`config.mk`:
```
export PLATFORM = ihp-sg13g2
export DESIGN_NAME = bin2bcd_seq
export DESIGN_NICKNAME = d
export VERILOG_FILES = /design/src/rtl/bin2bcd_seq.sv
export SDC_FILE = /design/constraint.sdc
export NUM_CORES = 1
export LEC_CHECK = 0
export ABC_AREA = 0
export BUFFER_PORTS_ARGS = -buffer_cell sg13g2_buf_4
export CORE_MARGIN = 22
export CORE_UTILIZATION = 57
export CTS_CLUSTER_SIZE = 5
export DETAILED_ROUTE_END_ITERATION = 6
export PLACE_DENSITY_LB_ADDON = 0.1
export REMOVE_ABC_BUFFERS = 1
export SLEW_MARGIN = 20
export SYNTH_ARGS = -nofsm -noshare
export SYNTH_HDL_FRONTEND = slang
export SYNTH_SLANG_ARGS = --single-unit
```
`constraint.sdc`:
```
create_clock -name clock -period 2.5 [get_ports clock]
set_input_delay 0.125 -clock clock [delete_from_list [all_inputs] [get_ports clock]]
set_output_delay 0.125 -clock clock [all_outputs]
set_load 0.01 [all_outputs]
```
`src/rtl/bin2bcd_seq.sv`:
```
// bin2bcd_seq: sequential binary-to-BCD converter (shift-add-3, one bit per clock).
// Feeds a seven-segment display so counts show as decimal. It also produces a
// leading-zero mask so unused high digits can be blanked. Values above the largest
// representable decimal number saturate to all nines and raise overflow.
module bin2bcd_seq #(
    parameter int WIDTH  = 27,
    parameter int DIGITS = 8
) (
    input  logic                  clock,
    input  logic                  reset,
    input  logic                  in_valid,
    output logic                  in_ready,
    input  logic [WIDTH-1:0]      bin,
    output logic [4*DIGITS-1:0]   bcd,
    output logic [DIGITS-1:0]     digit_en,
    output logic                  overflow,
    output logic                  out_valid
);

    localparam int              BCD_W   = 4 * DIGITS;
    localparam int              CNT_W   = $clog2(WIDTH + 1);
    localparam logic [63:0]     MAX_VAL = 64'(10 ** DIGITS) - 64'd1;
    localparam logic [WIDTH-1:0] MAX_BIN = MAX_VAL[WIDTH-1:0];

    typedef enum logic [1:0] {
        IDLE,
        SHIFT,
        DONE
    } stateT;

    stateT              r_state;
    logic [CNT_W-1:0]   r_bitCount;
    logic [WIDTH-1:0]   r_shift;
    logic [BCD_W-1:0]   r_scratch;
    logic               r_ovfPending;

    logic [63:0]        w_binWide;
    logic               w_overMax;
    logic [BCD_W-1:0]   w_adjusted;
    logic [DIGITS-1:0]  w_digitMask;

    assign in_ready  = (r_state == IDLE);
    assign w_binWide = 64'(bin);
    assign w_overMax = (w_binWide > MAX_VAL);

    // Add 3 to every scratch nibble that is 5 or more, so the next shift carries correctly into the next digit
    always_comb begin
        w_adjusted = r_scratch;
        for (int i = 0; i < DIGITS; i++) begin
            if (r_scratch[4*i +: 4] >= 4'd5) begin
                w_adjusted[4*i +: 4] = r_scratch[4*i +: 4] + 4'd3;
            end
        end
    end

    // Thermometer mask: enable every digit from the highest non-zero one down to digit 0
    always_comb begin : maskComb
        logic seen;
        seen        = 1'b0;
        w_digitMask = '0;
        for (int i = DIGITS - 1; i >= 0; i--) begin
            if (r_scratch[4*i +: 4] != 4'd0) begin
                seen = 1'b1;
            end
            w_digitMask[i] = seen;
        end
        w_digitMask[0] = 1'b1;
    end

    // Conversion FSM: accept a value, shift it in over WIDTH clocks, then publish all outputs together
    always_ff @(posedge clock or posedge reset) begin
        if (reset) begin
            r_state      <= IDLE;
            r_bitCount   <= '0;
            r_shift      <= '0;
            r_scratch    <= '0;
            r_ovfPending <= 1'b0;
            bcd          <= '0;
            digit_en     <= DIGITS'(1);
            overflow     <= 1'b0;
            out_valid    <= 1'b0;
        end else begin
            out_valid <= 1'b0;
            case (r_state)
                IDLE: begin
                    if (in_valid) begin
                        r_shift      <= w_overMax ? MAX_BIN : bin;
                        r_ovfPending <= w_overMax;
                        r_scratch    <= '0;
                        r_bitCount   <= CNT_W'(WIDTH);
                        r_state      <= SHIFT;
                    end
                end
                SHIFT: begin
                    r_scratch  <= {w_adjusted[BCD_W-2:0], r_shift[WIDTH-1]};
                    r_shift    <= {r_shift[WIDTH-2:0], 1'b0};
                    r_bitCount <= r_bitCount - CNT_W'(1);
                    if (r_bitCount == CNT_W'(1)) begin
                        r_state <= DONE;
                    end
                end
                DONE: begin
                    bcd       <= r_scratch;
                    overflow  <= r_ovfPending;
                    digit_en  <= w_digitMask;
                    out_valid <= 1'b1;
                    r_state   <= IDLE;
                end
                default: begin
                    r_state <= IDLE;
                end
            endcase
        end
    end

endmodule

```
==> results.json, run 1 <==
{
  "clockRootBuffer": "buf_4",
  "drv_fanout": 1,
  "p_switching_w": 0.00161,
  "maxCapViolCount": 0,
  "finClkSkew_ns": 0.00438,
  "nWellTaps": 0,
  "worstPathRequired_ns": 2.72,
  "fill_cells": 730,
  "synth_area_per_cell_um2": 17.6,
  "cts_resized": 0,
  "tightest_slew_ns": 0.292,
  "fp-row-count": 33,
  "antenna_found_initial": 0,
  "ys_seq_area_share_pct": 57.4,
  "diodes": 0,
  "cts_setup_buffers": 0,
  "grtUsagemetal4_pct": 0.204,
  "cp_max_fo": 8,
  "numClockSinks": 108,
  "power.density_nw_per_um2": 565,
  "synthCells": 523,
  "finish.utilization_pct": 69.2,
  "layout.nets": 660,
  "clkLatencyLatePin_ns": 0.34,
  "tritoncts.num_buffers": 17,
  "place_hpwl_um": 12100,
  "grt_max_degree": 17,
  "cp-end-kind": "flip-flop",
  "die-height_um": 171,
  "hold_path_depth": 3,
  "routed_wirelength_um": 16000,
  "worstPathArrival_ns": 1.61,
  "ff_latch_area_um2": 5290,
  "ys_types": 29,
  "via_count": 4045,
  "dr.pass1.iters": 5,
  "die_w_um": 171,
  "numPortBuffers": 71,
  "grt_pass1_wl_um": 25900,
  "drt_iter0_drc": 221,
  "grtUsagemetal3_pct": 11.4,
  "leakagePower_nw": 384,
  "hp-start": "bin[23]",
  "setup_viol": 0,
  "vias_per_cell": 6.40,
  "r2r-start": "r_state[1]$_DFFE_PP0P_",
  "area_growth_pct": 18.5,
  "holdWs_ns": 0.0267,
  "htree_levels": 4,
  "drt-wirelength-per-cell_um": 25.3,
  "yosysTopAreaCellShare_pct": 57.4,
  "p_comb_share_pct": 26.4,
  "rsz0062_at_grt": "false",
  "hold_violations": 0,
  "io_pins": 73,
  "netlist_area_um2": 9220,
  "core_area_um2": 15800,
  "start_util_pct": 58.4,
  "critPathKind": "reg2reg",
  "ant_nets": 0,
  "pwr-share-clk_pct": 14.2,
  "seqPwrFrac_pct": 59.5,
  "place_congestion": 0.534,
  "drc": 0,
  "multi_input_area_um2": 3200,
  "fin_crit_ns": 1.39,
  "tns_ns": 0,
  "max-vdd-ir-drop_mv": 6.51,
  "internal_power_w": 0.00457,
  "crit_start": "r_state[1]$_DFFE_PP0P_",
  "ys_top_cells_by_area": "dfrbpq_1, o21ai_1, mux2_1, a22oi_1, nand2_1",
  "top_usage_layer": "Metal2",
  "ys.warnings.count": 1,
  "track_usage_pct": 7.68,
  "cts.reportedPaths.clkPinSlew_ns": 0.04,
  "grt_util_metal2_pct": 20.2,
  "max_freq_mhz": 718,
  "cts_tree": "done",
  "slew_headroom_pct": 88.4,
  "cts_buffer_depth": 2,
  "hp-class": "in2reg",
  "dieArea_um2": 29300,
  "dpl-instance-area_um2": 10100,
  "failed_checks": "fanout limit",
  "startpoint_type": "flip-flop",
  "drv_slew": 0,
  "synth_area_leader_cell": "dfrbpq_1",
  "gr-total-overflow": 0,
  "sw_frac_of_total_pct": 26.0,
  "finalCritPeriodShare_pct": 55.7,
  "final_area_um2": 10900,
  "status": "finished, violations left",
  "worst_r2r_path_depth": 7,
  "grt_pass1_vias": 4024,
  "ys_ff_latch": 108,
  "drive_gt1_share_pct": 14.6
}
-- worst paths after layout --
kind | endpoint | slack, ns
worst max-delay path | r_scratch[5]$_DFFE_PP0P_ | 1.11
worst min-delay path | r_shift[23]$_DFFE_PP0P_ | 0.03
worst max register to register | r_scratch[5]$_DFFE_PP0P_ | 1.11
worst min register to register | r_shift[22]$_DFFE_PP0P_ | 0.28
max in group asynchronous | r_shift[20]$_DFFE_PP0P_ | 1.67
min in group asynchronous | r_scratch[4]$_DFFE_PP0P_ | 0.08
-- synthesized netlist by cell type --
master	number
nand2_1	50
nand4_1	2
a21oi_1	12
buf_1	39
inv_2	1
and2_1	3
a221oi_1	1
or4_1	2
nor2b_2	1
and4_1	2
a21o_1	6
nor3_1	9
buf_4	1
tiehi	1
o21ai_1	75
nand3_1	13
mux2_1	33
nor2b_1	1
a22oi_1	49
nand2b_1	9
xnor2_1	7
dfrbpq_1	108
or2_1	8
buf_8	3
a21oi_2	2
nor2_1	23
inv_1	48
nor4_1	4
buf_2	10
-- power groups by stage --
stage / clock network, W / registers [W] / logic, W
after detailed placement: 0 / 0.00370 / 0.00161
after global placement: 0 / 0.00367 / 0.00156
after global routing: 0.000955 / 0.00374 / 0.00183
final: 0.000874 / 0.00367 / 0.00163
after CTS: 0.000898 / 0.00368 / 0.00164
after floorplan: 0 / 0.00364 / 0.000971
-- routing by layer --
layer | vias to the layer above | routed length, um
Metal5 | - | 4
Metal3 | 138 | 6860
Metal1 | 2082 | -
Metal4 | 2 | 682
Metal2 | 1823 | 8410
-- sequential cells by signal (all words and copies together), names as in the netlist --
signal,count
r_bitCount,5
overflow,1
r_shift,27
r_state,2
r_scratch,32
digit_en,7
r_ovfPending,1
out_valid,1
bcd,32
-- critical path: stages (launching register included) --
cell	delay, ns
dfrbpq_1	0.21
buf_1	0.18
a21o_1	0.17
buf_1	0.16
buf_1	0.18
buf_1	0.21
a22oi_1	0.13
inv_1	0.04
-- cells by family (layout without fill, tap and decap cells) --
group                  count (synthesis)  after routing  synth area share (%)
AO/OA/AOI/OAI                        145            145                  15.6
XOR/XNOR                               7              7                  1.10
buffers and inverters                102            211                  7.89
flip-flops                           108            108                  57.4
multiplexers                          33             33                  6.49
other                                  1              1                0.0787
AND/OR/NAND/NOR                      127            127                  11.4
-- through the flow --
step,power (W),setup WS [ns],cells
finish,0.00618,1.11,632
global route,0.00653,0.951,632
CTS,0.00622,1.09,630
detailed placement,0.00531,1.09,587
global placement,0.00523,1.15,587
floorplan,0.00461,0.312,470
-- timing repair --
| item | in CTS | in global routing |
|---|---|---|
| hold buffers | 22 | 2 |
| endpoints found under the hold margin | 22 | 2 |
| setup endpoints to repair | 0 | 0 |
-- cell type report --
| class | instances | share of cell area (%) |
|---|---|---|
| Sequential cell | 108 | 48.4 |
| Inverter | 49 | 2.46 |
| Tie cell | 1 | 0.0664 |
| Timing Repair Buffer | 141 | 16.1 |
| Multi-Input combinational cell | 312 | 29.3 |
| Clock inverter | 4 | 0.199 |
| Clock buffer | 17 | 3.58 |
-- cell usage in the layout, fill, tap and decap left out, drive strengths merged, types with 13 or more instances in the layout --
cell type and count:
buf 134, dfrbpq 108, o21ai 75, inv 53
nand2 50, a22oi 49, mux2 33, dlygate4sd3 24
nor2 23, a21oi 14, nand3 13
(Power assumes the default switching activity.)
==> run 2: changes to the inputs <==
--- a/config.mk
+++ b/config.mk
@@ -5,10 +5,10 @@
 export SDC_FILE = /design/constraint.sdc
 export NUM_CORES = 1
 export LEC_CHECK = 0
-export ABC_AREA = 0
+export ABC_AREA = 1
 export BUFFER_PORTS_ARGS = -buffer_cell sg13g2_buf_4
 export CORE_MARGIN = 22
-export CORE_UTILIZATION = 57
+export CORE_UTILIZATION = 58
 export CTS_CLUSTER_SIZE = 5
 export DETAILED_ROUTE_END_ITERATION = 6
 export PLACE_DENSITY_LB_ADDON = 0.1
==> constraint.sdc (replaced) <==
create_clock -name clock -period 1.3 [get_ports clock]
set_input_delay 0.065 -clock clock [delete_from_list [all_inputs] [get_ports clock]]
set_output_delay 0.065 -clock clock [all_outputs]
set_load 0.01 [all_outputs]
==> results.json, run 2 <==
{
  "leakagePower_nw": 392,
  "rsz0062_at_grt": "false",
  "drive_gt1_share_pct": 21.6,
  "power.density_nw_per_um2": 1040,
  "netlist_area_um2": 9780,
  "worstPathArrival_ns": 1.36,
  "final_area_um2": 11700,
  "rr_endpoint": "r_scratch[15]$_DFFE_PP0P_",
  "clockRootBuffer": "buf_4",
  "drc": 0,
  "tns_ns": 0,
  "fin_crit_ns": 1.15,
  "dr.pass1.iters": 4,
  "startpoint_type": "flip-flop",
  "synth_area_leader_cell": "dfrbpq_1",
  "clkLatencyLatePin_ns": 0.34,
  "yosysTopAreaCellShare_pct": 54.1,
  "cts_resized": 0,
  "drt_iter0_drc": 205,
  "numClockSinks": 108,
  "routed_wirelength_um": 17700,
  "failed_checks": "fanout limit",
  "postCtsHoldBufs": 26,
  "io_pins": 73,
  "cts_buffer_depth": 2,
  "worstHoldEndpoint": "r_shift[20]$_DFFE_PP0P_",
  "place_hpwl_um": 13500,
  "drt-wirelength-per-cell_um": 22.8,
  "dpl-instance-area_um2": 10900,
  "max-vdd-ir-drop_mv": 15.4,
  "cp_slowest_cell": "dfrbpq_1",
  "fill_cells": 780,
  "sw_frac_of_total_pct": 27.4,
  "p_comb_share_pct": 29.1,
  "cts_setup_buffers": 0,
  "grt_pass1_wl_um": 29000,
  "netlist_top_cells_count": "nand2_1, dfrbpq_1, nor2_1",
  "total_power_w": 0.0122,
  "max_stage_delay_ns": 0.25,
  "ys_types": 28,
  "ys.warnings.count": 1,
  "pre_cts_slack_ns": 0.0358,
  "layout_commonest_cell": "nand2_1",
  "diodes": 0,
  "via_count": 4562,
  "worst-path-buf-inv": 3,
  "layout_common_cells": "nand2_1, dfrbpq_1, buf_4",
  "tightest_slew_ns": 0.241,
  "ys.flop_type": "dfrbpq_1",
  "worstPathRequired_ns": 1.51,
  "gr-total-overflow": 0,
  "ant_nets": 0,
  "synth_simple_gate_area_share_pct": 23.6,
  "fp-row-count": 34,
  "hp-class": "in2reg",
  "pwr-share-clk_pct": 14.0,
  "place_congestion": 0.518,
  "ys_ff_latch": 108,
  "ys_top_cells_by_area": "dfrbpq_1, nand2_1, o21ai_1, a21oi_1, nor2_1",
  "cp_max_fo": 8,
  "hold_violations": 0,
  "p_switching_w": 0.00334,
  "synth.most_common_cell": "nand2_1",
  "synth_xor_area_share_pct": 0,
  "layout.nets": 802,
  "crit_family": "buffers and inverters",
  "muxShareOfSynthArea_pct": 0.575,
  "seqPwrFrac_pct": 56.9,
  "internal_power_w": 0.00882,
  "hp-start": "bin[20]",
  "synth_area_per_cell_um2": 15.9,
  "finalCritPeriodShare_pct": 88.3,
  "slew_headroom_pct": 90.4,
  "hold_path_depth": 5,
  "grt_max_degree": 17,
  "dieArea_um2": 30200,
  "tritoncts.num_buffers": 17,
  "synth_comb_area_leader": "simple AND/OR/NAND/NOR gates",
  "die_w_um": 174,
  "antenna_found_initial": 0,
  "drv_slew": 0,
  "synthCells": 616,
  "crit_chain": "inv_1, nor2_1, buf_1, buf_1, nand4_1, o21ai_1",
  "cts.reportedPaths.clkPinSlew_ns": 0.04,
  "grt_pass1_vias": 4652,
  "reg2reg_slack_ns": 0.15,
  "finClkSkew_ns": 0.0102,
  "vias_per_cell": 5.89,
  "nWellTaps": 0,
  "critPathKind": "reg2reg",
  "numPortBuffers": 71,
  "drv_fanout": 1,
  "setup_viol": 0,
  "cpMostUsedCell": "buf_1",
  "maxCapViolCount": 0,
  "core_area_um2": 16700,
  "synth-compound-area-share_pct": 12.2,
  "status": "finished, violations left",
  "start_util_pct": 58.7,
  "worst_r2r_path_depth": 6,
  "reg_top3": "bcd x32, r_scratch x32, r_shift x27",
  "holdWs_ns": 0.00969,
  "worst_slack_ns": 0.152,
  "die-height_um": 174,
  "max_freq_mhz": 871,
  "ys_seq_area_share_pct": 54.1,
  "cp-end-kind": "flip-flop",
  "area_growth_pct": 19.7,
  "r2r-start": "r_state[0]$_DFFE_PP0P_",
  "track_usage_pct": 8.11,
  "cts_tree": "done",
  "htree_levels": 4
}
==> run 2: through the flow <==
step / utilization [%] / cells
floorplan: - / 586
global route: 70.3 / 774
global placement: 65.1 / 723
CTS: 70.3 / 774
finish: 70.3 / 774
detailed placement: 65.3 / 727
==> run 2: layer usage <==
layer | vias to the layer above | GRT usage [%] | wire (um)
Metal2 | 2042 | 21.5 | 9690
Metal3 | 128 | 12.0 | 7290
Metal1 | 2392 | - | -
Metal5 | - | 0 | 0
Metal4 | 0 | 0.195 | 671
==> run 2: power by group through the flow <==
stage | registers (W) | logic, W | clock network [W]
2_1_floorplan | 0.00694 | 0.00221 | 0
3_3_place_gp | 0.00694 | 0.00335 | 0
3_5_place_dp | 0.00697 | 0.00348 | 0
4_1_cts | 0.00693 | 0.00356 | 0.00174
5_1_grt | 0.00703 | 0.00401 | 0.00183
6_report | 0.00692 | 0.00354 | 0.00171
==> run 2: worst max-delay path by stage <==
stage                                start                   endpoint  slack, ns  cells after the start
floorplan           r_state[0]$_DFFE_PP0P_  r_bitCount[0]$_DFFE_PP0P_      -0.95                      3
detailed placement                   reset    digit_en[5]$_DFFE_PP0P_       0.04                      6
global placement    r_state[0]$_DFFE_PP0P_    r_shift[20]$_DFFE_PP0P_       0.24                      8
finish              r_state[0]$_DFFE_PP0P_  r_scratch[15]$_DFFE_PP0P_       0.15                      6
global route        r_state[0]$_DFFE_PP0P_  r_scratch[15]$_DFFE_PP0P_       0.04                      6
CTS                 r_state[0]$_DFFE_PP0P_  r_scratch[15]$_DFFE_PP0P_       0.15                      6
==> run 2: kinds of logic after synthesis <==
kind of cell | after synthesis
compound gates | 127
buf+inv | 97
flops | 108
mux | 3
other cells | 1
simple gates | 280
==> run 2: area by class of cell <==
| class | instances | area, um^2 | share of cell area, % |
|---|---|---|---|
| Timing Repair Buffer | 167 | 2020 | 17.2 |
| Clock inverter | 4 | 21.8 | 0.186 |
| Multi-Input combinational cell | 410 | 3560 | 30.4 |
| Sequential cell | 108 | 5290 | 45.2 |
| Tie cell | 1 | 7.26 | 0.0620 |
| Inverter | 67 | 421 | 3.60 |
| Clock buffer | 17 | 392 | 3.35 |
==> run 2: worst register-to-register path, stage by stage, from the launching register on <==
cell and delay [ns]:
dfrbpq_1 0.25, inv_1 0.06, nor2_1 0.09, buf_1 0.18
buf_1 0.21, nand4_1 0.18, o21ai_1 0.06
==> run 3: changes to the inputs <==
--- a/config.mk
+++ b/config.mk
@@ -5,10 +5,9 @@
 export SDC_FILE = /design/constraint.sdc
 export NUM_CORES = 1
 export LEC_CHECK = 0
-export ABC_AREA = 1
 export BUFFER_PORTS_ARGS = -buffer_cell sg13g2_buf_4
 export CORE_MARGIN = 22
-export CORE_UTILIZATION = 58
+export CORE_UTILIZATION = 57
 export CTS_CLUSTER_SIZE = 5
 export DETAILED_ROUTE_END_ITERATION = 6
 export PLACE_DENSITY_LB_ADDON = 0.1
==> results.json, run 3 (same netlist as run 1, synthesis figures left out) <==
{
  "max_stage_delay_ns": 0.24,
  "cp_max_fo": 8,
  "area_growth_pct": 20.5,
  "pre_cts_slack_ns": 0.116,
  "worst_slack_ns": 0.107,
  "finish.utilization_pct": 70.3,
  "drc": 0,
  "fin_crit_ns": 1.19,
  "slew_headroom_pct": 87.8,
  "cts.reportedPaths.clkPinSlew_ns": 0.04,
  "nWellTaps": 0,
  "failed_checks": "fanout limit",
  "worstPathArrival_ns": 1.39,
  "hold_violations": 0,
  "finClkSkew_ns": 0.00316,
  "rsz0062_at_grt": "false",
  "final_area_um2": 11100,
  "start_util_pct": 58.4,
  "power.density_nw_per_um2": 1070,
  "maxCapViolCount": 0,
  "dr.pass1.iters": 4,
  "finalCritPeriodShare_pct": 91.8,
  "drv_slew": 0,
  "place_hpwl_um": 12100,
  "critPathKind": "reg2reg",
  "drt-wirelength-per-cell_um": 24.6,
  "numClockSinks": 108,
  "holdWs_ns": 0.0375,
  "ant_nets": 0,
  "cp_slowest_cell": "dfrbpq_1",
  "grt_max_degree": 17,
  "tightest_slew_ns": 0.305,
  "reg2reg_slack_ns": 0.11,
  "htree_levels": 4,
  "vias_per_cell": 6.24,
  "startpoint_type": "flip-flop",
  "worstPathRequired_ns": 1.50,
  "numPortBuffers": 71,
  "dpl-instance-area_um2": 10300,
  "cpMostUsedCell": "buf_2",
  "hold_path_depth": 4,
  "hp-class": "in2reg",
  "max-vdd-ir-drop_mv": 12.4,
  "dieArea_um2": 29300,
  "cts_resized": 0,
  "place_congestion": 0.530,
  "diodes": 0,
  "total_power_w": 0.0119,
  "reg_top3": "bcd x32, r_scratch x32, r_shift x27",
  "setup_viol": 0,
  "worst_r2r_path_depth": 6,
  "cts_buffer_depth": 2,
  "leakagePower_nw": 384,
  "cp-end-kind": "flip-flop",
  "grt_pass1_wl_um": 25900,
  "die-height_um": 171,
  "drive_gt1_share_pct": 16.4,
  "die_w_um": 171,
  "drt_iter0_drc": 251,
  "via_count": 4028,
  "max_freq_mhz": 838,
  "core_area_um2": 15800,
  "gr-total-overflow": 0,
  "layout_common_cells": "dfrbpq_1, o21ai_1, buf_4",
  "fp-row-count": 33,
  "crit_chain": "buf_1, a21o_1, buf_2, buf_2, nand2_1, o21ai_1",
  "clockRootBuffer": "buf_4",
  "antenna_found_initial": 0,
  "track_usage_pct": 7.66,
  "drv_fanout": 1,
  "routed_wirelength_um": 15900,
  "cts_tree": "done",
  "layout.nets": 674,
  "layout_commonest_cell": "dfrbpq_1",
  "grt_pass1_vias": 4027,
  "tritoncts.num_buffers": 17,
  "status": "finished, violations left",
  "io_pins": 73,
  "clkLatencyLatePin_ns": 0.33
}
run 3: cell types whose count changed in the layout (fill, tap and decap cells not counted), moves of 9 or more:
cell / previous run / this run
nand2_2: 32 / 0
nand2b_1: 0 / 9
mux2_1: 2 / 33
a21oi_1: 54 / 12
a22oi_1: 11 / 49
buf_1: 60 / 43
nor2_2: 11 / 0
inv_2: 16 / 1
nand2_1: 133 / 50
nand3_1: 37 / 13
o21ai_1: 56 / 75
nor2_1: 57 / 23
run 3: area by class of cell:
| class | count | area (um^2) |
|---|---|---|
| inverters | 49 | 269 |
| flip-flops and latches | 108 | 5290 |
| multi-input cells | 312 | 3200 |
| clock inverters | 4 | 21.8 |
| tie cells | 1 | 7.26 |
| clock buffers | 17 | 392 |
| repair buffers | 155 | 1940 |
| fillers | 684 | 4690 |
run 3: worst max-delay path: cells and delay by family (launching register included):
kind	cells	cell delay, ns
flip-flops	1	0.24
buffers and inverters	3	0.49
AO/OA/AOI/OAI	2	0.26
AND/OR/NAND/NOR	1	0.07
run 3: metal layers:
metal   share of wire (%)  wire length (um)  vias up  track usage (%)
Metal1                  -                 -     2114                -
Metal2                 53              8410     1788             19.8
Metal3                 43              6880      126             11.7
Metal4                3.9               614        0            0.188
Metal5                  0                 0        -                0
run 3: power breakdown:
part	switching [W]	internal (W)	total (W)
Combinational	0.00163	0.00158	0.00321
Sequential	0.000716	0.00632	0.00704
Clock	0.000746	0.000937	0.00168
run 3: path summary, 6_finish.rpt:
kind / start / to
min in group asynchronous: reset / bcd[1]$_DFFE_PP0P_
max reg2reg: r_state[1]$_DFFE_PP0P_ / r_scratch[6]$_DFFE_PP0P_
max in group asynchronous: reset / r_shift[4]$_DFFE_PP0P_
min reg2reg: digit_en[7]$_DFFE_PP0P_ / digit_en[7]$_DFFE_PP0P_
min: in_valid / r_shift[26]$_DFFE_PP0P_
max: r_state[1]$_DFFE_PP0P_ / r_scratch[6]$_DFFE_PP0P_
run 3: stage by stage:
stage / setup TNS [ns] / std cells
after floorplan: -110.16 / 470
after global placement: 0 / 598
after detailed placement: 0 / 598
after CTS: 0 / 646
after global routing: 0 / 646
final: 0 / 646
run 3: what timing repair did:
item,4_1_cts,5_1_grt
endpoints found under the hold margin,27,0
hold buffers,27,0
setup buffers,0,0
